This design was run with a modified .lib file in place of the original IHP SG13G2 PDK's. Gate delays, capacitances and power were changed (see the excerpt below), so these are not the results of the original IHP SG13G2. The PDK's .lef, .gds and wire RC files are unchanged.

File: config.mk
export PLATFORM = ihp-sg13g2
export DESIGN_NAME = ram_program_loader
export DESIGN_NICKNAME = d
export VERILOG_FILES = /design/src/rtl/cpu_pkg.sv /design/src/rtl/ram_program_loader.sv
export SDC_FILE = /design/constraint.sdc
export NUM_CORES = 1
export LEC_CHECK = 0
export BUFFER_PORTS_ARGS = -buffer_cell sg13g2_buf_2
export CAP_MARGIN = 0
export CORE_MARGIN = 20
export CORE_UTILIZATION = 43
export CTS_CLUSTER_SIZE = 4
export DETAILED_ROUTE_END_ITERATION = 12
export LIB_FILES = /design/modified/sg13g2_stdcell_typ_1p20V_25C.lib
export SLEW_MARGIN = 20
export SYNTH_ARGS = -nofsm -noshare
export SYNTH_HDL_FRONTEND = slang
export SYNTH_SLANG_ARGS = --single-unit
File: constraint.sdc
create_clock -name Clk -period 2 [get_ports Clk]
set_input_delay 0.6 -clock Clk [delete_from_list [all_inputs] [get_ports Clk]]
set_output_delay 0.6 -clock Clk [all_outputs]
set_load 0.01 [all_outputs]
File: src/rtl/cpu_pkg.sv
// rtl/cpu_pkg.sv - shared loader state encoding and word-framing constants
package cpu_pkg;

    typedef enum logic [3:0] {
        HDR_HI,
        HDR_LO,
        DAT_HI,
        DAT_LO,
        WRITE,
        SUM_HI,
        SUM_LO,
        DONE,
        ERROR
    } loader_state_t;

    localparam int BYTES_PER_WORD = 2;

endpackage

File: src/rtl/ram_program_loader.sv
// rtl/ram_program_loader.sv - framed byte-stream loader writing RAM port B, holds CPU in reset until checksum verifies
module ram_program_loader
    import cpu_pkg::*;
#(
    parameter int DATA_WIDTH = 16,
    parameter int ADDR_WIDTH = 10
) (
    input  logic                  Clk,
    input  logic                  Rst,
    input  logic [7:0]            in_byte,
    input  logic                  in_valid,
    output logic                  in_ready,
    output logic [DATA_WIDTH-1:0] data_b,
    output logic [ADDR_WIDTH-1:0] addr_b,
    output logic                  we_b,
    output logic                  CpuRst,
    output logic                  done,
    output logic                  error,
    output logic [ADDR_WIDTH:0]   words_loaded
);

    localparam int CNT_W = 16;
    localparam logic [CNT_W:0] MAX_WORDS = (CNT_W+1)'(1) << ADDR_WIDTH;

    loader_state_t state, state_nxt;
    logic [CNT_W-1:0]      count, count_nxt;
    logic [7:0]            hi_byte, hi_byte_nxt;
    logic [7:0]            rx_sum_hi, rx_sum_hi_nxt;
    logic [DATA_WIDTH-1:0] sum, sum_nxt;
    logic [DATA_WIDTH-1:0] data_b_nxt;
    logic [ADDR_WIDTH-1:0] addr_b_nxt;
    logic [ADDR_WIDTH:0]   words_nxt;
    logic                  in_ready_nxt, we_b_nxt, cpu_rst_nxt, done_nxt, error_nxt;
    logic                  accept;
    logic [CNT_W-1:0]      full_count;

    always_comb begin
        state_nxt     = state;
        count_nxt     = count;
        hi_byte_nxt   = hi_byte;
        rx_sum_hi_nxt = rx_sum_hi;
        sum_nxt       = sum;
        data_b_nxt    = data_b;
        addr_b_nxt    = addr_b;
        words_nxt     = words_loaded;
        accept        = in_valid && in_ready;
        full_count    = {count[15:8], in_byte};

        case (state)
            HDR_HI: if (accept) begin
                count_nxt[15:8] = in_byte;
                state_nxt       = HDR_LO;
            end
            HDR_LO: if (accept) begin
                count_nxt[7:0] = in_byte;
                if ({1'b0, full_count} > MAX_WORDS)
                    state_nxt = ERROR;
                else if (full_count == '0)
                    state_nxt = SUM_HI;
                else
                    state_nxt = DAT_HI;
            end
            DAT_HI: if (accept) begin
                hi_byte_nxt = in_byte;
                state_nxt   = DAT_LO;
            end
            DAT_LO: if (accept) begin
                data_b_nxt = {hi_byte, in_byte};
                addr_b_nxt = words_loaded[ADDR_WIDTH-1:0];
                state_nxt  = WRITE;
            end
            WRITE: begin
                // The write pulse is already on we_b; account for it and pick the next field.
                sum_nxt   = sum + data_b;
                words_nxt = words_loaded + 1'b1;
                if ({{(CNT_W-ADDR_WIDTH-1){1'b0}}, words_nxt} == count)
                    state_nxt = SUM_HI;
                else
                    state_nxt = DAT_HI;
            end
            SUM_HI: if (accept) begin
                rx_sum_hi_nxt = in_byte;
                state_nxt     = SUM_LO;
            end
            SUM_LO: if (accept) begin
                state_nxt = ({rx_sum_hi, in_byte} == sum) ? DONE : ERROR;
            end
            DONE:    state_nxt = DONE;
            ERROR:   state_nxt = ERROR;
            default: state_nxt = HDR_HI;
        endcase

        // Status outputs are registered versions of what the next state implies.
        in_ready_nxt = (state_nxt != WRITE) && (state_nxt != DONE) && (state_nxt != ERROR);
        we_b_nxt     = (state_nxt == WRITE);
        done_nxt     = (state_nxt == DONE);
        error_nxt    = (state_nxt == ERROR);
        cpu_rst_nxt  = (state_nxt != DONE);
    end

    always_ff @(posedge Clk) begin
        if (Rst) begin
            state        <= HDR_HI;
            count        <= '0;
            hi_byte      <= '0;
            rx_sum_hi    <= '0;
            sum          <= '0;
            data_b       <= '0;
            addr_b       <= '0;
            words_loaded <= '0;
            in_ready     <= 1'b1;
            we_b         <= 1'b0;
            CpuRst       <= 1'b1;
            done         <= 1'b0;
            error        <= 1'b0;
        end else begin
            state        <= state_nxt;
            count        <= count_nxt;
            hi_byte      <= hi_byte_nxt;
            rx_sum_hi    <= rx_sum_hi_nxt;
            sum          <= sum_nxt;
            data_b       <= data_b_nxt;
            addr_b       <= addr_b_nxt;
            words_loaded <= words_nxt;
            in_ready     <= in_ready_nxt;
            we_b         <= we_b_nxt;
            CpuRst       <= cpu_rst_nxt;
            done         <= done_nxt;
            error        <= error_nxt;
        end
    end

endmodule

File: ihp-sg13g2_excerpts/config.mk
# From ihp-sg13g2/config.mk (excerpt)
# A value set with ?= is a default, which the design's own settings replace.
export DONT_USE_CELLS += \
sg13g2_lgcp_1 \
sg13g2_sighold \
sg13g2_slgcp_1 \
sg13g2_dfrbp_2
export IO_PLACER_V ?= Metal2
export IO_PLACER_H ?= Metal3
export MIN_ROUTING_LAYER    ?= Metal2
export MAX_ROUTING_LAYER    ?= Metal5
File: ihp-sg13g2_excerpts/tech.lef
# From ihp-sg13g2/lef/sg13g2_tech.lef (excerpt)
LAYER Metal2
  TYPE ROUTING ;
  DIRECTION VERTICAL ;
  PITCH 0.48 ;
  WIDTH 0.20 ;
END Metal2
LAYER Metal3
  TYPE ROUTING ;
  DIRECTION HORIZONTAL ;
  PITCH 0.42 ;
  WIDTH 0.20 ;
END Metal3
LAYER Metal4
  TYPE ROUTING ;
  DIRECTION VERTICAL ;
  PITCH 0.48 ;
  WIDTH 0.20 ;
END Metal4
LAYER Metal5
  TYPE ROUTING ;
  DIRECTION HORIZONTAL ;
  PITCH 0.42 ;
  WIDTH 0.20 ;
END Metal5
# From ihp-sg13g2/lef/sg13g2_stdcell.lef (excerpt)
SITE CoreSite
  CLASS CORE ;
  SIZE 0.48 BY 3.78 ;
END CoreSite
File: ihp-sg13g2_excerpts/setRC.tcl
# From ihp-sg13g2/setRC.tcl (excerpt)
# kohm/um and pF/um, for estimates until the routed wires are extracted.
set_layer_rc -layer Metal2 -resistance 2.53519E-03 -capacitance 1.69121E-04
set_layer_rc -layer Metal3 -resistance 1.54329E-03 -capacitance 1.82832E-04
set_layer_rc -layer Metal4 -resistance 6.31424E-04 -capacitance 1.66454E-04
set_layer_rc -layer Metal5 -resistance 6.84051E-04 -capacitance 8.57431E-05
set_wire_rc -signal -resistance 2.07259E-03 -capacitance 1.73072E-04
set_wire_rc -clock -resistance 2.48603E-03 -capacitance 1.44812E-04
File: ihp-sg13g2_excerpts/modified/cells.lib
/* modified .lib (not the original values) */
/* An excerpt, not the whole library; the values are the modified ones that the flow read. It holds,
   for a selection of cell families, the type with the most total area after synthesis. Some cells
   of the worst setup path after synthesis are included. Delay tables are given for some arcs of
   that path, cut to the rows and columns near its slews and loads. Of an arc's conditions, only
   those that set its delay on the path are kept. The other tables are samples, cut to their first
   index points. Other cells, attributes and tables are omitted. */
/* /design/modified/sg13g2_stdcell_typ_1p20V_25C.lib (modified) */
library (sg13g2_stdcell_typ_1p20V_25C) {
  delay_model : table_lookup;
  capacitive_load_unit (1,pf);
  leakage_power_unit : "1pW";
  time_unit : "1ns";
  voltage_unit : "1V";
  nom_voltage : 1.2;
  power_lut_template (POWER_7x7ds1) {
    variable_1 : input_transition_time;
    variable_2 : total_output_net_capacitance;
  }
  lu_table_template (TIMING_DELAY_7x7ds1) {
    variable_1 : input_net_transition;
    variable_2 : total_output_net_capacitance;
  }
  power_lut_template (passive_POWER_7x1ds1) {
    variable_1 : input_transition_time;
  }
  cell (sg13g2_a21o_1) {
    area : 12.7008;
    pin (X) {
      direction : "output";
      function : "((A1*A2)+B1)";
      timing () {
        related_pin : "A2";
        timing_sense : positive_unate;
        timing_type : combinational;
        when : "!B1";
        cell_fall (TIMING_DELAY_7x7ds1) {
          index_1 ("0.0966, 0.174, 0.3294");
          index_2 ("0.001, 0.0234");
          values ( \
            "0.105443, 0.157554", \
            "0.122842, 0.176054", \
            "0.148808, 0.204456" \
          );
        }
      }
    }
    pin (A1) {
      direction : "input";
      capacitance : 0.00375026;
    }
    pin (A2) {
      direction : "input";
      capacitance : 0.00387413;
    }
    pin (B1) {
      direction : "input";
      capacitance : 0.00363165;
    }
  }
  cell (sg13g2_a21oi_1) {
    area : 9.072;
    cell_leakage_power : 228.954;
    pin (Y) {
      direction : "output";
      function : "!((A1*A2)+B1)";
      internal_power () {
        related_pin : "B1";
        rise_power (POWER_7x7ds1) {
          index_1 ("0.0186, 0.0966, 0.174");
          index_2 ("0.001, 0.0234, 0.039");
          values ( \
            "0.00251345, 0.00301494, 0.00296867", \
            "0.00244683, 0.00273601, 0.00278984", \
            "0.00261942, 0.00265021, 0.0027169" \
          );
        }
      }
    }
    pin (A1) {
      direction : "input";
      capacitance : 0.00415921;
    }
    pin (A2) {
      direction : "input";
      capacitance : 0.0042083;
    }
    pin (B1) {
      direction : "input";
      capacitance : 0.00397204;
    }
  }
  cell (sg13g2_and2_1) {
    area : 9.072;
    cell_leakage_power : 251.826;
    pin (X) {
      direction : "output";
      function : "(A*B)";
      timing () {
        related_pin : "A";
        timing_sense : positive_unate;
        timing_type : combinational;
        cell_rise (TIMING_DELAY_7x7ds1) {
          index_1 ("0.0186, 0.0966");
          index_2 ("0.001, 0.0234");
          values ( \
            "0.0596677, 0.121574", \
            "0.0886385, 0.151421" \
          );
        }
      }
    }
    pin (A) {
      direction : "input";
      capacitance : 0.00277139;
    }
    pin (B) {
      direction : "input";
      capacitance : 0.00276437;
    }
  }
  cell (sg13g2_buf_1) {
    area : 7.2576;
    cell_leakage_power : 225.047;
    pin (X) {
      direction : "output";
      function : "A";
      timing () {
        related_pin : "A";
        timing_sense : positive_unate;
        timing_type : combinational;
        cell_rise (TIMING_DELAY_7x7ds1) {
          index_1 ("0.0186, 0.0966");
          index_2 ("0.0234, 0.039, 0.0648");
          values ( \
            "0.10609, 0.14618, 0.212353", \
            "0.13729, 0.177445, 0.243515" \
          );
        }
      }
    }
    pin (A) {
      direction : "input";
      capacitance : 0.00285187;
    }
  }
  cell (sg13g2_dfrbpq_1) {
    area : 48.9888;
    cell_leakage_power : 1204.82;
    pin (Q) {
      direction : "output";
      function : "IQ";
      timing () {
        related_pin : "CLK";
        timing_sense : non_unate;
        timing_type : rising_edge;
        cell_rise (TIMING_DELAY_7x7ds1) {
          index_1 ("0.0186, 0.0966");
          index_2 ("0.001, 0.0234, 0.039");
          values ( \
            "0.206332, 0.292454, 0.349631", \
            "0.255926, 0.342807, 0.400137" \
          );
        }
      }
    }
    pin (CLK) {
      direction : "input";
      capacitance : 0.00390525;
      internal_power () {
        rise_power (passive_POWER_7x1ds1) {
          index_1 ("0.0186, 0.0966");
          values ( \
            "0.00938978, 0.00906142" \
          );
        }
      }
    }
    pin (D) {
      direction : "input";
      capacitance : 0.00200166;
    }
    pin (RESET_B) {
      direction : "input";
      capacitance : 0.00717219;
    }
    ff (IQ,IQN) {
      clear : "RESET_B'";
      clocked_on : "CLK";
      next_state : "D";
    }
  }
  cell (sg13g2_inv_1) {
    area : 5.4432;
    cell_leakage_power : 100.805;
    pin (Y) {
      direction : "output";
      function : "!(A)";
      timing () {
        related_pin : "A";
        timing_sense : negative_unate;
        timing_type : combinational;
        cell_fall (TIMING_DELAY_7x7ds1) {
          index_1 ("0.0186, 0.0966");
          index_2 ("0.001, 0.0234");
          values ( \
            "0.0202815, 0.0735912", \
            "0.0404779, 0.120207" \
          );
        }
      }
    }
    pin (A) {
      direction : "input";
      capacitance : 0.00389973;
    }
  }
  cell (sg13g2_mux2_1) {
    area : 18.144;
    cell_leakage_power : 273.436;
    pin (X) {
      direction : "output";
      function : "(!S*A0)+(S*A1)";
      timing () {
        related_pin : "A0";
        timing_sense : positive_unate;
        timing_type : combinational;
        cell_rise (TIMING_DELAY_7x7ds1) {
          index_1 ("0.0186, 0.0966, 0.174");
          index_2 ("0.001, 0.0234");
          values ( \
            "0.068431, 0.1296", \
            "0.0991918, 0.160649", \
            "0.120124, 0.182355" \
          );
        }
      }
    }
    pin (A0) {
      direction : "input";
      capacitance : 0.00322544;
    }
    pin (A1) {
      direction : "input";
      capacitance : 0.00334615;
    }
    pin (S) {
      direction : "input";
      capacitance : 0.00585836;
    }
  }
  cell (sg13g2_nand2_1) {
    area : 7.2576;
    cell_leakage_power : 95.8698;
    pin (Y) {
      direction : "output";
      function : "!(A*B)";
      internal_power () {
        related_pin : "B";
        rise_power (POWER_7x7ds1) {
          index_1 ("0.0186, 0.0966, 0.174");
          index_2 ("0.001, 0.0234, 0.039");
          values ( \
            "0.00168797, 0.00181564, 0.00179428", \
            "0.00155596, 0.00169785, 0.00170234", \
            "0.00165664, 0.00164448, 0.00167659" \
          );
        }
      }
    }
    pin (A) {
      direction : "input";
      capacitance : 0.00314566;
    }
    pin (B) {
      direction : "input";
      capacitance : 0.00324615;
    }
  }
  cell (sg13g2_nand4_1) {
    area : 10.8864;
    pin (Y) {
      direction : "output";
      function : "!(A*B*C*D)";
      timing () {
        related_pin : "D";
        timing_sense : negative_unate;
        timing_type : combinational;
        cell_fall (TIMING_DELAY_7x7ds1) {
          index_1 ("0.0186, 0.0966, 0.174, 0.3294");
          index_2 ("0.001, 0.0234");
          values ( \
            "0.0871041, 0.273935", \
            "0.114234, 0.304484", \
            "0.132825, 0.329108", \
            "0.160114, 0.371716" \
          );
        }
      }
    }
    pin (A) {
      direction : "input";
      capacitance : 0.00312942;
    }
    pin (B) {
      direction : "input";
      capacitance : 0.00328127;
    }
    pin (C) {
      direction : "input";
      capacitance : 0.00330169;
    }
    pin (D) {
      direction : "input";
      capacitance : 0.00326928;
    }
  }
  cell (sg13g2_nor2_1) {
    area : 7.2576;
    cell_leakage_power : 120.239;
    pin (Y) {
      direction : "output";
      function : "!(A+B)";
    }
    pin (A) {
      direction : "input";
      capacitance : 0.00389207;
    }
    pin (B) {
      direction : "input";
      capacitance : 0.0037364;
    }
  }
  cell (sg13g2_nor4_1) {
    area : 10.8864;
    pin (Y) {
      direction : "output";
      function : "!(A+B+C+D)";
      timing () {
        related_pin : "A";
        timing_sense : negative_unate;
        timing_type : combinational;
        cell_rise (TIMING_DELAY_7x7ds1) {
          index_1 ("0.0186, 0.0966");
          index_2 ("0.001, 0.0234");
          values ( \
            "0.0938547, 0.309908", \
            "0.11434, 0.331025" \
          );
        }
      }
    }
    pin (A) {
      direction : "input";
      capacitance : 0.00382304;
    }
    pin (B) {
      direction : "input";
      capacitance : 0.00384384;
    }
    pin (C) {
      direction : "input";
      capacitance : 0.00380458;
    }
    pin (D) {
      direction : "input";
      capacitance : 0.00362572;
    }
  }
  cell (sg13g2_o21ai_1) {
    area : 9.072;
    cell_leakage_power : 201.358;
    pin (Y) {
      direction : "output";
      function : "!((A1+A2)*B1)";
      timing () {
        related_pin : "A1";
        timing_sense : negative_unate;
        timing_type : combinational;
        cell_rise (TIMING_DELAY_7x7ds1) {
          index_1 ("0.0186, 0.0966");
          index_2 ("0.001, 0.0234, 0.039");
          values ( \
            "0.078873, 0.26388, 0.390561", \
            "0.112511, 0.302118, 0.429133" \
          );
        }
      }
    }
    pin (A1) {
      direction : "input";
      capacitance : 0.00333783;
    }
    pin (A2) {
      direction : "input";
      capacitance : 0.00330719;
    }
    pin (B1) {
      direction : "input";
      capacitance : 0.00317753;
    }
  }
  cell (sg13g2_or4_1) {
    area : 14.5152;
    cell_leakage_power : 275.522;
    pin (X) {
      direction : "output";
      function : "(A+B+C+D)";
      timing () {
        related_pin : "A";
        timing_sense : positive_unate;
        timing_type : combinational;
        cell_rise (TIMING_DELAY_7x7ds1) {
          index_1 ("0.0186, 0.0966");
          index_2 ("0.001, 0.0234");
          values ( \
            "0.066199, 0.134447", \
            "0.108417, 0.176516" \
          );
        }
      }
    }
    pin (A) {
      direction : "input";
      capacitance : 0.00258785;
    }
    pin (B) {
      direction : "input";
      capacitance : 0.00249715;
    }
    pin (C) {
      direction : "input";
      capacitance : 0.00246439;
    }
    pin (D) {
      direction : "input";
      capacitance : 0.00238229;
    }
  }
  cell (sg13g2_tiehi) {
    area : 7.2576;
    cell_leakage_power : 114.39;
    pin (L_HI) {
      direction : "output";
      function : "1";
    }
  }
  cell (sg13g2_xnor2_1) {
    area : 14.5152;
    pin (Y) {
      direction : "output";
      function : "!(A^B)";
      timing () {
        related_pin : "B";
        timing_sense : positive_unate;
        timing_type : combinational;
        when : "A";
        cell_rise (TIMING_DELAY_7x7ds1) {
          index_1 ("0.0966, 0.174, 0.3294");
          index_2 ("0.001, 0.0234");
          values ( \
            "0.0752483, 0.126497", \
            "0.0912593, 0.143178", \
            "0.113875, 0.167666" \
          );
        }
      }
    }
    pin (A) {
      direction : "input";
      capacitance : 0.00809538;
    }
    pin (B) {
      direction : "input";
      capacitance : 0.00732717;
    }
  }
  cell (sg13g2_xor2_1) {
    area : 14.5152;
    cell_leakage_power : 364.089;
    pin (X) {
      direction : "output";
      function : "(A^B)";
    }
    pin (A) {
      direction : "input";
      capacitance : 0.00827319;
    }
    pin (B) {
      direction : "input";
      capacitance : 0.00739528;
    }
  }
}
(results with the modified .lib)
---- Use of the excerpt's cells after synthesis ----
instances and area
  cell type         count  area of all instances (um2)
  dfrbpq_1          93     4556.0
  nand2_1           149    1081.4
  a21oi_1           83     753.0
  nor2_1            63     457.2
  xor2_1            30     435.5
  xnor2_1           25     362.9
  buf_1             49     355.6
  o21ai_1           20     181.4
  nand4_1           12     130.6
  nor4_1            10     108.9
  inv_1             18     98.0
  or4_1             6      87.1
  and2_1            9      81.6
  a21o_1            4      50.8
  mux2_1            2      36.3
  tiehi             1      7.3
  other types (19)  109    1166.4
  total             683    9949.9

---- Slew, load and delay along the worst setup path after synthesis ----
No wires, ideal clock.
start of the path
  kind .................................... in2reg
  input arrival ........................... 0.6000 ns
arcs
  cell type  arc      edge in and out  slew at the input (ns)  fanout  load (pF)  cell delay (ns)
  buf_1      A to X   rise to rise     0.0000                  7       0.0271     0.1080
  xnor2_1    B to Y   rise to rise     0.1088                  1       0.0034     0.0833
  nand4_1    D to Y   rise to fall     0.0546                  1       0.0039     0.1237
  nor4_1     A to Y   fall to rise     0.0892                  1       0.0034     0.1356
  nand4_1    D to Y   rise to fall     0.0984                  3       0.0116     0.2052
  a21o_1     A2 to X  fall to fall     0.1748                  2       0.0069     0.1371
  nand3_1    A to Y   fall to rise     0.0327                  1       0.0041     0.0411
  a21oi_1    B1 to Y  rise to fall     0.0466                  2       0.0076     0.0384
  nor2_1     A to Y   fall to rise     0.0530                  3       0.0098     0.0852
  inv_1      A to Y   rise to fall     0.0838                  1       0.0020     0.0406
at the end point
  arrival ................................. 1.5982 ns
  data required time ...................... 1.8417 ns
  setup slack ............................. 0.2435 ns

(results with the modified .lib)
==> flow_summary_export.csv <==
group,metric,value,unit
global_route,track_usage,7.70,%
layout,final_cell_mix,"nand2_1 (149), tiehi (93), dfrbpq_1 (92), a21oi_1 (83), buf_1 (70)",
synth,synth_ff_type,"dfrbpq_1",
cts,cts_hold_buf,0,
status,violations,"fanout limit",
setup_path,path_cells,"a22oi_1 -> o21ai_1 -> o21ai_1 -> nand4_1 -> o21ai_1 -> nand2_2 -> o21ai_1 -> and3_1 -> mux2_1",
global_route,gr-total-overflow,0,
global_route,grt_first_pass_wirelength,32400,µm
sta,fin_tns_setup,0,ps
setup_path,path_common_cell,"o21ai_1",
placed_design,routabilityCongestion,0.487,
detailed_routing,ant_nets,0,
setup_path,cp.required,2150,ps
cts,cts_max_level,4,
cts,root_buffer,"buf_8",
power_and_ir_drop,combPwrFrac,5.4,%
setup_path,path_buf_inv,0,
global_route,grt_max_degree,17,
setup_path,path_class,"reg -> reg",
sta,grt_setup_unrepaired,"no",
detailed_routing,wire_per_inst,23.8,µm
hold_path,min_path_type,"reg -> reg",
placed_design,port_buffers,52,
synth,postSynthCellCount,683,
placed_design,dpl.hpwl,16300,µm
cts,cts_made_buffers,17,
setup_path,max_stage_delay,310,ps
sta,tightest_slew,337,ps
synth,synth-seq-cells,93,
floorplanning,start_util,44.5,%
floorplanning,tapCellCount,0,
synth,yosys_warnings,1,
floorplanning,pin_count,53,
power_and_ir_drop,p_total,4.34,mW
setup_path,crit_arrival,2020,ps
power_and_ir_drop,ir_drop,0.0181,V
floorplanning,fp.dieH,192,µm
sta,setup_violations,0,
run,max_cap_viol_count,0,
power_and_ir_drop,p_leak,1390,nW
sta,max_slew_margin,86.6,%
setup_path,crit_family,"compound AO/OA/AOI/OAI gates",
power_and_ir_drop,p_sw,904,µW
setup_path,critPathLaunchType,"flop",
cts,clkTransAtPathRegs,30,ps
setup_path,critPathSlowestCell,"dfrbpq_1",
detailed_routing,drt-metal2-wl,10700,µm
global_route,grt_pass1_vias,4922,
power_and_ir_drop,p_sw_share,20.9,%
detailed_routing,drt-vias-per-instance,5.79,
sta,min_period,1870,ps
global_route,antenna_found_initial,0,
layout,nets,868,
detailed_routing,drt_pass1_iterations,4,
cts,clock_sinks,93,
cts,clock_path_buffers,2,
layout,final_common_cell,"nand2_1",
synth,yosysUniqueCellTypes,35,
sta,hold_viol,0,
power_and_ir_drop,pwr-share-seq,50.9,%
detailed_routing,drt_iter0_drc,226,
cts,tritoncts,"built",
floorplanning,core-area,0.0224,mm²
sta,drv_slew,0,
detailed_routing,metal3_length,8720,µm
setup_path,crit_path_end_kind,"flop",
power_and_ir_drop,p_per_area,365,mW/mm²
synth,syn_area_per_cell,14.6,µm²
detailed_routing,drc,0,
sta,fin_crit_sh,93.3,%
layout,area_growth,19.5,%
sta,skew,10.1,ps
status,status,"finished with violations",
floorplanning,dieWidth,192,µm
cts,clock_latency,310,ps
power_and_ir_drop,clockPowerShare,43.6,%
floorplanning,rows,39,
sta,drv_fanout,1,
synth,ys_seq_area_share,45.8,%
layout,diodes,0,
detailed_routing,wl_metal4,1010,µm
detailed_routing,route.vias.total,4965,
layout,drive_gt1_share,9.32,%
power_and_ir_drop,intPower,3.43,mW
detailed_routing,routed_wl,20400,µm
sta,max_freq,536,MHz
setup_path,cp_max_fo,5,
synth,synth_area,0.00995,mm²
floorplanning,die_area,0.0369,mm²
[synthesized netlist by cell type (9+ instances only)]
cell,count,share of area (%)
buf_1,49,3.6
nand2b_1,12,1.1
dfrbpq_1,93,46
nor4_1,10,1.1
nand4_1,12,1.3
nor3_1,17,1.5
nand2_1,149,11
inv_1,18,0.98
xor2_1,30,4.4
nor2_1,63,4.6
a21oi_1,83,7.6
nand3_1,21,1.9
xnor2_1,25,3.6
o21ai_1,20,1.8
and2_1,9,0.82
[metal layers]
metal   track usage, %  share of wire (%)
Metal3            11.7                 43
Metal2            19.6                 52
Metal4           0.390                4.9
Metal5               0              0.044
[registers in the layout (all words and copies together), names as in the netlist, 3 cells and up]
register      cells
count            16
data_b           16
sum              16
words_loaded     11
addr_b           10
hi_byte           8
rx_sum_hi         8
state             3
[final timing paths]
path / startpoint / end / slack, ps / cells after the start
setup / recovery: data_b[3] / sum[14] / 130 / 9
hold / removal: hi_byte[7] / data_b[15] / 360 / 2
setup reg to reg: data_b[3] / sum[14] / 130 / 9
hold reg to reg: hi_byte[7] / data_b[15] / 360 / 2
[worst reg2reg max path, stage delays in order, from the launching register on]
cell and delay [ps]:
dfrbpq_1 310, a22oi_1 130, o21ai_1 120, o21ai_1 210, nand4_1 280, o21ai_1 150
nand2_2 110, o21ai_1 120, and3_1 140, mux2_1 140
[logic make-up after synthesis]
family | synth area share (%)
AND/OR/NAND/NOR | 28.1
AO/OA/AOI/OAI | 11.7
flip-flops | 45.8
buffers and inverters | 5.96
XOR/XNOR | 8.02
multiplexers | 0.365
other | 0.0729
[what timing repair did]
item                                    in CTS  in global routing
endpoints found under the setup margin       0                  4
setup buffers                                0                  2
resized for setup                            0                  1
[metrics by stage]
step           cells  instance area [µm²]  utilization [%]  worst slack, ps  hold WS [ps]
2_1_floorplan    775                10600                -              244           342
3_5_place_dp     836                11100             49.7             77.4           354
5_1_grt          858                11900             53.2           0.0842           388
6_report         858                11900             53.2              133           364
4_1_cts          856                11900             53.1             82.4           365
3_3_place_gp     836                11100             49.7              151           355
[power groups by stage]
| stage | Combinational [mW] | Clock [mW] | Sequential [mW] |
|---|---|---|---|
| floorplan | 0.182 | 0 | 2.21 |
| global placement | 0.225 | 0 | 2.23 |
| detailed placement | 0.231 | 0 | 2.23 |
| CTS | 0.231 | 1.93 | 2.21 |
| global route | 0.264 | 1.99 | 2.21 |
| finish | 0.236 | 1.89 | 2.21 |
[final cells by class]
cell class	count	area [µm²]
clock buffers	17	749
multi-input cells	510	4790
clock inverters	3	16.3
inverters	18	98.0
tie cells	93	675
repair buffers	124	1000
fillers	1301	10500
flip-flops and latches	93	4560
No activity file was read; power rests on OpenSTA's default activity.
